`src/rtl/mips_defs.sv`:
```
// rtl/mips_defs.sv - shared encodings for the MIPS core memory path
package mips_defs;

  typedef enum logic [1:0] {
    ST_IDLE   = 2'd0,
    ST_BUSY_A = 2'd1,
    ST_BUSY_B = 2'd2
  } arb_state_t;

  localparam logic SEL_A = 1'b0;
  localparam logic SEL_B = 1'b1;

endpackage

```
`src/rtl/mux2x1_32.sv`:
```
// rtl/mux2x1_32.sv - 32-bit two-input multiplexer
module mux2x1_32 (
  input  logic [31:0] d0_i,
  input  logic [31:0] d1_i,
  input  logic        sel_i,
  output logic [31:0] y_o
);

  assign y_o = sel_i ? d1_i : d0_i;

endmodule

```
`src/rtl/mem_port_arbiter.sv`:
```
// rtl/mem_port_arbiter.sv - round-robin req/ack arbiter sharing one memory port between fetch (A) and LSU (B)
module mem_port_arbiter
  import mips_defs::*;
#(
  parameter int TIMEOUT = 16,
  parameter int CW      = 5
) (
  input  logic        clk,
  input  logic        rst,
  input  logic        req_a,
  input  logic [31:0] addr_a,
  input  logic [31:0] wdata_a,
  input  logic        we_a,
  input  logic        req_b,
  input  logic [31:0] addr_b,
  input  logic [31:0] wdata_b,
  input  logic        we_b,
  output logic        gnt_a,
  output logic        gnt_b,
  output logic        ack_a,
  output logic        ack_b,
  output logic        err,
  output logic        err_flag,
  output logic [31:0] rdata,
  output logic        sel,
  output logic        mem_req,
  output logic [31:0] mem_addr,
  output logic [31:0] mem_wdata,
  output logic        mem_we,
  input  logic        mem_ack,
  input  logic [31:0] mem_rdata
);

  localparam logic [CW-1:0] TO_VAL = CW'(TIMEOUT);

  arb_state_t    state_q, state_d;
  logic          sel_q, sel_d;
  logic          last_q, last_d;
  logic [CW-1:0] wait_q, wait_d;
  logic          err_flag_q, err_flag_d;

  logic timeout_hit;
  logic done;

  always_ff @(posedge clk or posedge rst) begin
    if (rst) begin
      state_q    <= ST_IDLE;
      sel_q      <= SEL_A;
      last_q     <= SEL_B;
      wait_q     <= '0;
      err_flag_q <= 1'b0;
    end else begin
      state_q    <= state_d;
      sel_q      <= sel_d;
      last_q     <= last_d;
      wait_q     <= wait_d;
      err_flag_q <= err_flag_d;
    end
  end

  // Gating with rst makes the port go quiet in the same cycle reset is raised.
  assign gnt_a   = (state_q == ST_BUSY_A) & ~rst;
  assign gnt_b   = (state_q == ST_BUSY_B) & ~rst;
  assign mem_req = gnt_a | gnt_b;

  assign timeout_hit = (TIMEOUT != 0) && (wait_q == TO_VAL);
  assign done        = mem_ack | timeout_hit;

  assign ack_a    = gnt_a & done;
  assign ack_b    = gnt_b & done;
  assign err      = mem_req & timeout_hit & ~mem_ack;
  assign err_flag = err_flag_q;
  assign sel      = sel_q;
  assign rdata    = mem_rdata;
  assign mem_we   = mem_req & (sel_q ? we_b : we_a);

  mux2x1_32 u_addr_mux (
    .d0_i  (addr_a),
    .d1_i  (addr_b),
    .sel_i (sel_q),
    .y_o   (mem_addr)
  );

  mux2x1_32 u_wdata_mux (
    .d0_i  (wdata_a),
    .d1_i  (wdata_b),
    .sel_i (sel_q),
    .y_o   (mem_wdata)
  );

  always_comb begin
    state_d    = state_q;
    sel_d      = sel_q;
    last_d     = last_q;
    wait_d     = wait_q;
    err_flag_d = err_flag_q;
    case (state_q)
      ST_IDLE: begin
        wait_d = '0;
        // On a tie the port that did not win last time goes first.
        if (req_a && (!req_b || last_q == SEL_B)) begin
          state_d = ST_BUSY_A;
          sel_d   = SEL_A;
        end else if (req_b) begin
          state_d = ST_BUSY_B;
          sel_d   = SEL_B;
        end
      end
      ST_BUSY_A: begin
        if (done) begin
          last_d = SEL_A;
          wait_d = '0;
          if (err) err_flag_d = 1'b1;
          if (req_b) begin
            state_d = ST_BUSY_B;
            sel_d   = SEL_B;
          end else begin
            state_d = ST_IDLE;
          end
        end else if (!req_a) begin
          state_d = ST_IDLE;
          wait_d  = '0;
        end else begin
          wait_d = wait_q + CW'(1);
        end
      end
      ST_BUSY_B: begin
        if (done) begin
          last_d = SEL_B;
          wait_d = '0;
          if (err) err_flag_d = 1'b1;
          if (req_a) begin
            state_d = ST_BUSY_A;
            sel_d   = SEL_A;
          end else begin
            state_d = ST_IDLE;
          end
        end else if (!req_b) begin
          state_d = ST_IDLE;
          wait_d  = '0;
        end else begin
          wait_d = wait_q + CW'(1);
        end
      end
      default: begin
        state_d = ST_IDLE;
        wait_d  = '0;
      end
    endcase
  end

endmodule

```
`config.mk`:
```
export PLATFORM = ihp-sg13g2
export DESIGN_NAME = mem_port_arbiter
export DESIGN_NICKNAME = d
export VERILOG_FILES = /design/src/rtl/mips_defs.sv /design/src/rtl/mux2x1_32.sv /design/src/rtl/mem_port_arbiter.sv
export SDC_FILE = /design/constraint.sdc
export NUM_CORES = 1
export LEC_CHECK = 0
export ABC_AREA = 1
export BUFFER_PORTS_ARGS = -buffer_cell sg13g2_buf_4
export CAP_MARGIN = 20
export CORE_UTILIZATION = 30
export CTS_CLUSTER_SIZE = 4
export DETAILED_ROUTE_END_ITERATION = 8
export GPL_ROUTABILITY_DRIVEN = 0
export PLACE_DENSITY = 0.69
export SYNTH_ARGS = -nofsm -noshare
export SYNTH_HDL_FRONTEND = slang
export SYNTH_HIERARCHICAL = 1
export SYNTH_SLANG_ARGS = --single-unit
```
`constraint.sdc`:
```
create_clock -name clk -period 1.4 [get_ports clk]
set_input_delay 0 -clock clk [delete_from_list [all_inputs] [get_ports clk]]
set_output_delay 0 -clock clk [all_outputs]
set_load 0.01 [all_outputs]
```
[Word level (Yosys, flattened, before mapping)]
Index checks and enable logic that the tools add are counted.
W data, S select, Z words.
Storage, ports and cells
  logic and storage cells: 63
  output and inout bits: 105
  register bits after elaboration: 10
Operators by class
  multiplexer cells: 26
  eq/ne operators: 9
  reduce and logical (&&, ||, !) cells: 11
  bitwise gates (word level): 11
  $add $sub $neg: 1
Operators with widths (number)
  $mux W32: 2
  $mux W5: 4
  $mux W2: 7
  $pmux W5 S2: 1
  $mux W1: 9
  $ne A3 B3 Y1 const B: 3
  $reduce_and A3 Y1: 3
  $and A1 B1 Y1: 7
  $ne A2 B2 Y1 const B: 3
  $pmux W2 S3: 1
  $add A5 B1 Y5 const B: 1
  $eq A5 B5 Y1 const B: 1
  $reduce_and A4 Y1: 1
  $pmux W1 S3: 1
  $reduce_bool A3 Y1: 1
  $eq A2 B1 Y1 const B: 1
  $eq A2 B2 Y1 const B: 1
  $logic_not A2 Y1: 1
  $not A1 Y1: 2
  $or A1 B1 Y1: 2
  $pmux W1 S2: 1
  $reduce_bool A2 Y1: 1
  $reduce_or A2 Y1: 1
  $logic_and A1 B1 Y1: 1
  other kinds (2): 2

[Longest topological paths before layout]
Gate-level depths: netlist of run 1.
  word-level depth: 6
  gate-level depth with buffers: 8
  depth with buffers taken out: 8

[Cells and area by module]
The synthesis of run 1 kept the hierarchy.
Modules (own cells, without submodules)
  mux2x1_32: cells an instance 104, area each 1201.1 um2, instances 2, seq. area each 0.0 um2
  mem_port_arbiter: cells an instance 113, area each 1282.8 um2, instances 1, seq. area each 489.9 um2

[Least setup slack after synthesis of run 1]
No wires, ideal clock.
  path kind: reg2reg
  start: reg state_q[1]
  end: reg err_flag_q, in the netlist err_flag
  arrival time: 0.708 ns
  cell stages (with the launch flop): 7
  data required time: 1.279 ns
  setup time: 0.121 ns
  setup slack: 0.572 ns
  cell sequence: dfrbpq_1 > inv_1 > nor2_1 > inv_1 > a21oi_1 > nand3b_1 > nand2b_1
Between the ends
  word-level cells in the longest chain between the ends: 6
  elaborated cells between the ends (all ways): 9
  those cells by class: eq/ne (2); bitwise (5); reduce/logical (2)
RTL lines
  start, declared: RTL line mem_port_arbiter.sv:36  | arb_state_t state_q, state_d;
  start signal, assigned: RTL line mem_port_arbiter.sv:53  | state_q <= state_d;
  $eq A2 B1 Y1 / $eq A2 B2 Y1 (equally long branches): RTL line mem_port_arbiter.sv:62, mem_port_arbiter.sv:63
  $and A1 B1 Y1, on equally long branches: RTL line mem_port_arbiter.sv:62, mem_port_arbiter.sv:63
  $or A1 B1 Y1 *: RTL line mem_port_arbiter.sv:64  | assign mem_req = gnt_a | gnt_b;
  via mem_req: RTL line mem_port_arbiter.sv:26  | output logic mem_req,
  $and A1 B1 Y1 * (2 in series): RTL line mem_port_arbiter.sv:71  | assign err = mem_req & timeout_hit & ~mem_ack;
  $reduce_and A3 Y1 (no line) *
  end signal, assigned: RTL line mem_port_arbiter.sv:57  | err_flag_q <= err_flag_d;
  end, declared: RTL line mem_port_arbiter.sv:40  | logic err_flag_q, err_flag_d;
Mark *: on every way through the listed nets, which the timed path passes. The rest lies on a longest branch.
A chain may end at the register's enable or synchronous reset.

[Worst setup path after layout of run 1]
  start: reg state_q[1]
  end: out err
Between the ends
  word-level cells in the longest chain between the ends: 5
  elaborated cells between the ends (all ways): 7
  those cells by class: eq/ne (2); bitwise (5)
RTL lines
  $eq A2 B1 Y1 / $eq A2 B2 Y1 (equally long branches): RTL line mem_port_arbiter.sv:62, mem_port_arbiter.sv:63
  $and A1 B1 Y1, on equally long branches: RTL line mem_port_arbiter.sv:62, mem_port_arbiter.sv:63
  $or A1 B1 Y1 *: RTL line mem_port_arbiter.sv:64
  $and A1 B1 Y1 * (2 in series): RTL line mem_port_arbiter.sv:71
  end, declared: RTL line mem_port_arbiter.sv:22  | output logic err,
Every way passes the cells marked *; elsewhere a longest branch is shown, timed or not.

==> results.md, run 1 <==
* Routed length on Metal2 at 7580 um
* Area of the die at 0.0213 mm^2
* Post-CTS Setup Bufs at 0
* Max cap viols at 0
* H-tree levels at 1
* Largest fanout of any net on the critical path at 5
* Detailed-routing iteration count for the pre-antenna-repair pass at 4
* Hpwl dp at between 10,000 and 15,000 um
* Crit path arrival time at 1.10 ns
* Endpoint kind of the worst setup timing path: output port
* Total Metal3 wirelength after detailed routing at 5170 um
* Number of buffers added to fix hold violations after cts at 0
* Min setup slack post-route at 0.304 ns
* Pre-CTS WS at between 0.4 and 0.5 ns
* Worst-margin pin slew at around 0.25 ns
* Cell Rows at 28
* Die extent in y at 146 um
* Worst IR Drop VDD at 19,800 uV
* CTS Root Buffer Type: buf_4
* Vias per Instance at approximately 4.6
* Largest net degree at the start of global routing at 9
* Path category of the worst min-delay check: in -> out
* Sequential cell area at 490 um^2
* Count of buffers inserted at the top-level ports at approximately 210
* Total Power at 3.34 mW
* Share of the cycle needed by the critical path after routing at 0.783
* Total non-filler cell area in the finished layout at 0.00617 mm^2
* Count of buffer and inverter cells on the critical path at 4
* Count of mapped cells out of synthesis at approximately 320
* Clock tree buffer depth at 2
* Starting Density at 0.315
* FMAX at between 0.9 and 1 GHz
* Metal4 routed wirelength at 93 um
* TAP cells at 0
* Global-route wire length before repair at 18,700 um
* Multi-input gate area in the final layout at 0.00231 mm^2
* Post-synthesis sequential area ratio at 0.133
* Hold violation total from the final report at 0
* Total GRT Usage at 0.0796
* Cell taking the most area after synthesis: nand2_2
* Total negative slack at 0 ns
* Detailed-route wire length at 12,800 um
* Flip-flop and latch count after synthesis at 10
* Setup repair after global routing missed its margin: no
* Remaining design rule violation count at 0
* Antenna violations before repair at 0
* Drt initial violations at 131
* Synthesis-to-layout area growth at 67.3%
* Worst EP required at 1.40 ns
* Count of non-filler cells in the finished layout at 506
* Number of inserted filler cells in the final layout at 715
* Number of placed instances, taps included at 503
* DRT antenna net count at 0
* Library cells used by synthesis at 20
* Power per Cell Area at 542 mW/mm^2
* Core box area at 0.0117 mm^2
* Reg clk slew, reported paths at 0.04 ns
* Net count after synthesis at 488
* Average cell area after synthesis at 11.5 um^2
* Vias at 2,326
* LEAKAGE at 404 nW
* Number of diodes added for antenna fixing at 0
* Total Nets Final at 675
* CP Cell Sequence: inv_1 > nor2_1 > inv_1 > a21oi_1 > nand3b_1 > inv_1 > buf_4
* Slowest library cell on the worst path: dfrbpq_1
* Synthesized cell area at 0.00369 mm^2
* Crit-path leading delay family: buffers and inverters
* Delay of the slowest critical-path stage at ~0.23 ns
* Max-slew violations at 0
* Via count of the first global-routing pass at 2,501
* Min Clock Period, post-route at 1.10 ns
* Top cell type's share of synthesized area at 0.360
* I/O Pins at 272
* Clock skew at between 0.001 and 0.0015 ns
* Pins over their fanout limit at 0
* Worst-skew pair later-pin latency at between 0.15 and 0.2 ns
* Grt ovf at 0
* Startpoint class of the critical path: register
* Category of the most critical setup path: reg -> out
* Layout cell share with drive strength beyond 1 at 0.668
* Area after DPL at 0.00612 mm^2
* CTS sink count at 10
* Worst max-slew margin expressed relative to the limit at 0.899
* Outcome: finished, final reports clean
* CTS tree: built
* Main area contributors after synthesis: nand2_2 (36%), nand2_1 (18%), dfrbpq_1 (13%), buf_16 (9.8%), buf_1 (6.3%)
* Most frequent CP cell: inv_1
* Overall die width at 146 um
* Post-cts repair resize count at 0
* Drt wl/cell at ~25 um
* Setup Viol. Count Final at 0
* Warnings, synthesis at 5
* Number of buffers inserted during clock tree synthesis at 3
[logic make-up after synthesis]
group / synth area share
and+or+nand+nor: 0.608
buffers and inverters: 0.239
DFF: 0.133
AOI/OAI and AO/OA: 0.0158
xor gates and xnor gates: 0.00394
[per-layer routing]
metal   GRT usage  part of all wire  vias to the layer above
Metal3      0.114              0.40                       22
Metal1          -                 -                     1301
Metal5          0                 0                        -
Metal2      0.215              0.59                     1003
Metal4    0.00173            0.0072                        0
[state kept, by name (all words and copies together), names as in the netlist]
| signal | count |
|---|---|
| wait_q | 5 |
| state_q | 2 |
| err_flag | 1 |
| last_q | 1 |
| sel | 1 |
[path summary, 6_finish.rpt]
kind / from / to / slack [ns] / depth (start not counted)
min in group asynchronous: rst / state_q[0] / 0.09 / 2
max reg2reg: state_q[0] / state_q[1] / 0.43 / 8
min reg2reg: last_q / last_q / 0.29 / 2
min: mem_rdata[9] / rdata[9] / 0.000008 / 0
max: state_q[1] / err / 0.30 / 7
max in group asynchronous: rst / wait_q[2] / 1.02 / 3
[cell usage in the layout (no fill, tap or decap), drive strengths merged]
master  Yosys  final
buf        46    231
nand2     215    215
nor2       15     15
inv        15     15
dfrbpq     10     10
nand3       6      6
o21ai       3      3
nor3        3      3
a21oi       2      2
nand2b      2      2
nand3b      1      1
nor2b       1      1
xnor2       1      1
a21o        1      1
[synth_stat cells]
master / count
nand2_1: 93
nand2b_1: 2
dfrbpq_1: 10
inv_4: 1
buf_1: 32
nand3b_1: 1
inv_16: 2
nor3_1: 3
nor2_2: 2
a21o_1: 1
a21oi_1: 2
nor2_1: 13
buf_16: 8
nand3_1: 6
o21ai_1: 3
nor2b_1: 1
xnor2_1: 1
inv_1: 12
buf_8: 6
nand2_2: 122
[report_power, final]
part,switching (mW),internal (mW)
sequential,0.0363,0.472
combinational,1.35,1.33
clock,0.0687,0.0788
[stage by stage]
| stage | hold slack, ns | utilization |
|---|---|---|
| after CTS | 0.0000401 | 0.528 |
| after global routing | 0.0000816 | 0.528 |
| after floorplan | 0.0376 | - |
| after global placement | 0.0000401 | 0.524 |
| after detailed placement | 0.0000401 | 0.524 |
| final | 0.00000811 | 0.528 |
[layout make-up]
cell class              count  share of cell area
repair buffers            228               0.515
inverters                  15              0.0235
clock buffers               3             0.00706
flip-flops and latches     10              0.0795
multi-input cells         250               0.375
No activity file was read; power rests on OpenSTA's default activity.
==> run 2, diff against run 1 <==
--- a/config.mk
+++ b/config.mk
@@ -12,7 +12,7 @@
 export CTS_CLUSTER_SIZE = 4
 export DETAILED_ROUTE_END_ITERATION = 8
 export GPL_ROUTABILITY_DRIVEN = 0
-export PLACE_DENSITY = 0.69
+export PLACE_DENSITY = 0.72
 export SYNTH_ARGS = -nofsm -noshare
 export SYNTH_HDL_FRONTEND = slang
 export SYNTH_HIERARCHICAL = 1
==> constraint.sdc (replaced) <==
create_clock -name clk -period 0.9 [get_ports clk]
set_input_delay 0 -clock clk [delete_from_list [all_inputs] [get_ports clk]]
set_output_delay 0 -clock clk [all_outputs]
set_load 0.01 [all_outputs]
==> run 2 against run 1 <==
The run now ends with negative setup slack unresolved. Non-clock buffer count increased by 17. Via count increased by 4.3%. Cell count increased by 3.4%. Highest routed layer unchanged. Largest power group unchanged. Sequential share of layout area decreased by 0.25 points. Register-to-register slack got worse by 0.44 ns. Count of clock-buffer cells in the layout unchanged. Critical path depth unchanged.
==> results.md, run 2 (synthesis gave the netlist of run 1 again) <==
* Detailed-route wire length at 13,400 um
* Number of placed instances, taps included at 508
* Switching Fraction at 0.424
* Worst-skew pair later-pin latency at 0.16 ns
* Layout cell share with drive strength beyond 1 at 0.727
* Startpoint class of the critical path: register
* Total GRT Usage at 0.0819
* Switching Power at 2.39 mW
* Endpoint kind of the worst setup timing path: output port
* I/O Pins at 272
* Synthesis-to-layout area growth at 75.9%
* Path category of the worst min-delay check: in -> out
* Routed length on Metal2 at 7760 um
* FMAX at 1.06 GHz
* Number of buffers added to fix hold violations after cts at 0
* Proportion of power drawn by the clock network at 0.037
* Worst IR Drop VDD at 19,500 uV
* Most frequent standard cell in the layout excluding fill and tap cells: buf_4
* CTS Root Buffer Type: buf_4
* Number of buffers inserted during clock tree synthesis at 3
* Worst EP required at about 0.9 ns
* Grt ovf at 0
* Vias per Instance at 4.64
* Via count of the first global-routing pass at 2,527
* CTS sink count at 10
* Total Nets Final at a little under 700
* Total Metal3 wirelength after detailed routing at between 5000 and 6000 um
* Power share of the sequential group at 0.145
* Setup Viol. Count Final at 4
* Top routing layer used: Metal4
* Total negative slack at -0.109 ns
* Cell Rows at 28
* Largest net degree at the start of global routing at 9
* Area of the die at around 0.021 mm^2
* Count of non-filler cells in the finished layout at approximately 520
* Min setup slack post-route at -0.0429 ns
* Outcome: complete, but fails checks
* Drt initial violations at around 150
* Largest fanout of any net on the critical path at 4
* Count of buffers inserted at the top-level ports at approximately 210
* Detailed-routing iteration count for the pre-antenna-repair pass at 4
* Number of flip-flops under the largest register name at 5
* Starting Density at 0.315
* Leading cell types in the layout, fill and taps excluded: buf_4 (212), nand2_2 (129), nand2_1 (86)
* Hold violation total from the final report at 0
* Vias at ~2,400
* Largest registers ranked by flip-flop count: wait_q (5), state_q (2)
* Setup repair after global routing missed its margin: yes
* Power per Cell Area at slightly below 900 mW/mm^2
* Pins over their fanout limit at 0
* Reg with most FFs: wait_q
* Max-slew violations at 0
* Reg clk slew, reported paths at around 0.04 ns
* Clock skew at between 0.002 and 0.003 ns
* Number of diodes added for antenna fixing at 0
* Total Power at ~5.6 mW
* Global-route wire length before repair at 19,400 um
* LEAKAGE at 397 nW
* TAP cells at 0
* CTS tree: built
* Share of the cycle needed by the critical path after routing at 1.05
* Category of the most critical setup path: reg -> out
* Overall die width at between 100 and 150 um
* Hpwl dp at 12,000 um
* Core box area at 0.0117 mm^2
* Internal Pwr Total at 3.25 mW
* H-tree levels at 1
* Die extent in y at 146 um
* DRT antenna net count at 0
* Worst-margin pin slew at 0.177 ns
* Violated checks: negative setup slack
* Clock tree buffer depth at 2
* Metal4 routed wirelength at 230 um
* Worst max-slew margin expressed relative to the limit at 0.929
* Min Clock Period, post-route at 0.943 ns
* Remaining design rule violation count at 0
* Max cap viols at 0
* Drt wl/cell at between 20 and 30 um
* Crit path arrival time at 0.94 ns
* Antenna violations before repair at 0
* Share of power burned in combinational logic at 0.818
* Utilization after layout at 0.555
run 2: metal layers:
metal	GRT usage	vias up
Metal1	-	1343
Metal2	0.218	1037
Metal3	0.121	45
Metal4	0.000649	0
Metal5	0	-
run 2: area by class of cell:
| type | instances | area [um^2] |
|---|---|---|
| Clock buffer | 3 | 43.5 |
| Fill cell | 686 | 5200 |
| Inverter | 15 | 156 |
| Multi-Input combinational cell | 250 | 2360 |
| Sequential cell | 10 | 499 |
| Timing Repair Buffer | 245 | 3420 |
run 2: power groups by stage:
stage | registers [mW] | logic (mW) | clock network (mW)
6_report | 0.818 | 4.61 | 0.211
2_1_floorplan | 0.820 | 2.87 | 0
3_5_place_dp | 0.805 | 4.34 | 0
3_3_place_gp | 0.798 | 4.27 | 0
5_1_grt | 0.827 | 4.99 | 0.235
4_1_cts | 0.805 | 4.49 | 0.219
run 2: critical path, cell delays in order, from the launching register on:
cell and delay (ns):
dfrbpq_2 0.22, inv_4 0.03, nor2_2 0.10, inv_2 0.05, a21oi_2 0.09, nand3b_1 0.13
inv_1 0.06, buf_4 0.09
run 2: per-stage QoR:
| step | cell area [um^2] | hold slack, ns | setup slack [ns] |
|---|---|---|---|
| 2_1_floorplan | 3690 | 0.0376 | 0.0718 |
| 5_1_grt | 6480 | 0.0000858 | -0.112 |
| 4_1_cts | 6340 | 0.0000401 | -0.0366 |
| 6_report | 6480 | 0.00000810 | -0.0429 |
| 3_3_place_gp | 6190 | 0.0000401 | 0.0541 |
| 3_5_place_dp | 6190 | 0.0000401 | -0.00905 |
run 2: repair_timing:
item                                    CTS  global route
cloned                                    0             0
pin swaps                                 4             3
gates resized for setup                  22            22
endpoints found under the setup margin   61            74
setup buffers                             6             6
run 2: final timing paths:
kind,from,to,slack (ns),cells past startpoint
setup / recovery,state_q[0],err,-0.04,7
hold / removal,mem_rdata[20],rdata[20],0.000008,0
setup reg to reg,wait_q[3],state_q[1],-0.01,8
hold reg to reg,wait_q[0],wait_q[0],0.27,1
max in group asynchronous,rst,err_flag,0.57,3
min in group asynchronous,rst,state_q[1],0.12,2
==> run 3, diff against run 2 <==
--- a/config.mk
+++ b/config.mk
@@ -12,7 +12,7 @@
 export CTS_CLUSTER_SIZE = 4
 export DETAILED_ROUTE_END_ITERATION = 8
 export GPL_ROUTABILITY_DRIVEN = 0
-export PLACE_DENSITY = 0.72
+export PLACE_DENSITY = 0.69
 export SYNTH_ARGS = -nofsm -noshare
 export SYNTH_HDL_FRONTEND = slang
 export SYNTH_HIERARCHICAL = 1
==> constraint.sdc (replaced) <==
create_clock -name clk -period 1.1 [get_ports clk]
set_input_delay 0 -clock clk [delete_from_list [all_inputs] [get_ports clk]]
set_output_delay 0 -clock clk [all_outputs]
set_load 0.01 [all_outputs]
==> run 3 against run 2 <==
The run now ends clean. Via count is 3.4% lower. Sequential power is 20% lower. Core utilization is 2.0 points lower. Global-route usage is 0.34 points lower. Critical endpoint unchanged.
==> results.md, run 3 (synthesis gave the netlist of run 1 again) <==
* Outcome: finished, final reports clean
* Detailed-routing iteration count for the pre-antenna-repair pass at 4
* Hold path startpoint: mem_rdata[9]
* Slowest library cell on the worst path: dfrbpq_2
* Tightest hold margin at between 0.000008 and 0.000009 ns
* Hpwl dp at 11,800 um
* Power per Cell Area at ~690 mW/mm^2
* TAP cells at 0
* Share of power burned in combinational logic at 0.807
* Delay of the slowest critical-path stage at 0.21 ns
* Hold violation total from the final report at 0
* Clock skew at 0.000768 ns
* CTS Root Buffer Type: buf_4
* Number of inserted filler cells in the final layout at 685
* Largest net degree at the start of global routing at 9
* Number of buffers inserted during clock tree synthesis at 3
* Worst IR Drop VDD at between 10,000 and 15,000 uV
* Internal Pwr Total at between 2 and 2.5 mW
* Category of the most critical setup path: reg -> out
* Number of diodes added for antenna fixing at 0
* Count of buffer and inverter cells on the critical path at 4
* Max-slew violations at 0
* Sequential cell area at roughly 490 um^2
* Switching Fraction at 0.428
* Routed length on Metal2 at 7390 um
* Vias per Instance at 4.59
* Share of the cycle needed by the critical path after routing at 0.904
* Worst-margin pin slew at 0.239 ns
* Remaining design rule violation count at 0
* Clock tree buffer depth at 2
* Power share of the sequential group at 0.151
* Reg clk slew, reported paths at 0.04 ns
* Metal4 routed wirelength at 271 um
* Worst max-slew margin expressed relative to the limit at 0.905
* Worst-skew pair later-pin latency at between 0.15 and 0.2 ns
* Switching Power at 1.86 mW
* Top routing layer used: Metal4
* Startpoint class of the critical path: register
* Total Power at 4.34 mW
* Grt ovf at 0
* Reg with most FFs: wait_q
* Proportion of power drawn by the clock network at 0.041
* Path category of the worst min-delay check: in -> out
* Min setup slack post-route at 0.106 ns
* Leading cell types in the layout, fill and taps excluded: buf_4 (211), nand2_2 (122), nand2_1 (93)
* Count of non-filler cells in the finished layout at 511
* CTS sink count at 10
* Worst EP required at 1.10 ns
* Worst r2r src: state_q[0]
* Cell Rows at 28
* Die extent in y at roughly 150 um
* Overall die width at 146 um
* Area of the die at 0.0213 mm^2
* Number of flip-flops under the largest register name at 5
* Synthesis-to-layout area growth at 69.6%
* FMAX at 1.01 GHz
* Pre-CTS WS at 0.133 ns
* Crit path arrival time at approximately 1 ns
* Total Nets Final at between 600 and 700
* Pins over their fanout limit at 0
* Min Clock Period, post-route at around 1 ns
* Drt initial violations at 106
* CP Cell Sequence: inv_1 > nor2_1 > inv_1 > a21oi_2 > nand3b_1 > inv_1 > buf_4
* Total Metal3 wirelength after detailed routing at 5130 um
* Antenna violations before repair at 0
* Multi-input gate area in the final layout at 0.00232 mm^2
* Layout cell share with drive strength beyond 1 at 0.687
* Drt wl/cell at 25.0 um
* Largest fanout of any net on the critical path at 5
* Max cap viols at 0
* Number of placed instances, taps included at about 510
* CTS tree: built
* Setup Viol. Count Final at 0
* Largest registers ranked by flip-flop count: wait_q (5), state_q (2)
* Global-route wire length before repair at roughly 18,000 um
* Via count of the first global-routing pass at between 2,000 and 3,000
* Start point of the critical path: state_q[1]
* H-tree levels at 1
* LEAKAGE at 408 nW
* Starting Density at 0.315
* Total GRT Usage at 0.0785
* DRT antenna net count at 0
* Detailed-route wire length at 12,800 um
* Count of buffers inserted at the top-level ports at 207
* Endpoint kind of the worst setup timing path: output port
* Core box area at roughly 0.012 mm^2
* Crit-path leading delay family: buffers and inverters
* Most frequent standard cell in the layout excluding fill and tap cells: buf_4
* Vias at roughly 2,300
* Most frequent CP cell: inv_1
* I/O Pins at about 270
run 3: cell types whose count changed in the layout (fill, tap and decap cells not counted), moves of 4 or more:
cell / previous run / this run
nand2_1: 86 / 93
nand2_2: 129 / 122
inv_1: 8 / 12
buf_2: 14 / 9
dfrbpq_1: 5 / 9
buf_8: 6 / 2
dfrbpq_2: 5 / 1
run 3: final timing paths:
path,cells past startpoint,slack (ns),endpoint
worst max-delay path,7,0.11,err
worst min-delay path,0,0.000008,rdata[9]
worst max register to register,8,0.18,wait_q[4]
worst min register to register,1,0.28,wait_q[0]
max in group asynchronous,3,0.71,wait_q[1]
min in group asynchronous,2,0.09,state_q[0]
run 3: power groups by stage:
| stage | registers, mW | clock network (mW) | logic (mW) |
|---|---|---|---|
| 2_1_floorplan | 0.671 | 0 | 2.35 |
| 6_report | 0.656 | 0.179 | 3.50 |
| 5_1_grt | 0.661 | 0.201 | 3.80 |
| 3_3_place_gp | 0.656 | 0 | 3.47 |
| 3_5_place_dp | 0.658 | 0 | 3.51 |
| 4_1_cts | 0.653 | 0.183 | 3.52 |
run 3: area by class of cell:
type,count,area share
Inverter,15,0.0232
Sequential cell,10,0.0787
Timing Repair Buffer,233,0.520
Multi-Input combinational cell,250,0.371
Clock buffer,3,0.00697
run 3: metrics by stage:
step | setup TNS (ns) | cell area (um^2) | util
2_1_floorplan | 0 | 3690 | -
4_1_cts | 0 | 6210 | 0.531
3_5_place_dp | 0 | 6170 | 0.528
6_report | 0 | 6250 | 0.535
3_3_place_gp | 0 | 6170 | 0.528
5_1_grt | -0.000557 | 6250 | 0.535
run 3: repair_timing:
action,in CTS,in global routing
setup buffers,0,3
setup endpoints to repair,0,17
gates resized for setup,0,4
hold buffers,0,0
run 3: per-layer routing:
metal,track usage,vias to the layer above
Metal4,0.00325,0
Metal2,0.204,998
Metal3,0.118,36
Metal1,-,1309
Metal5,0,-
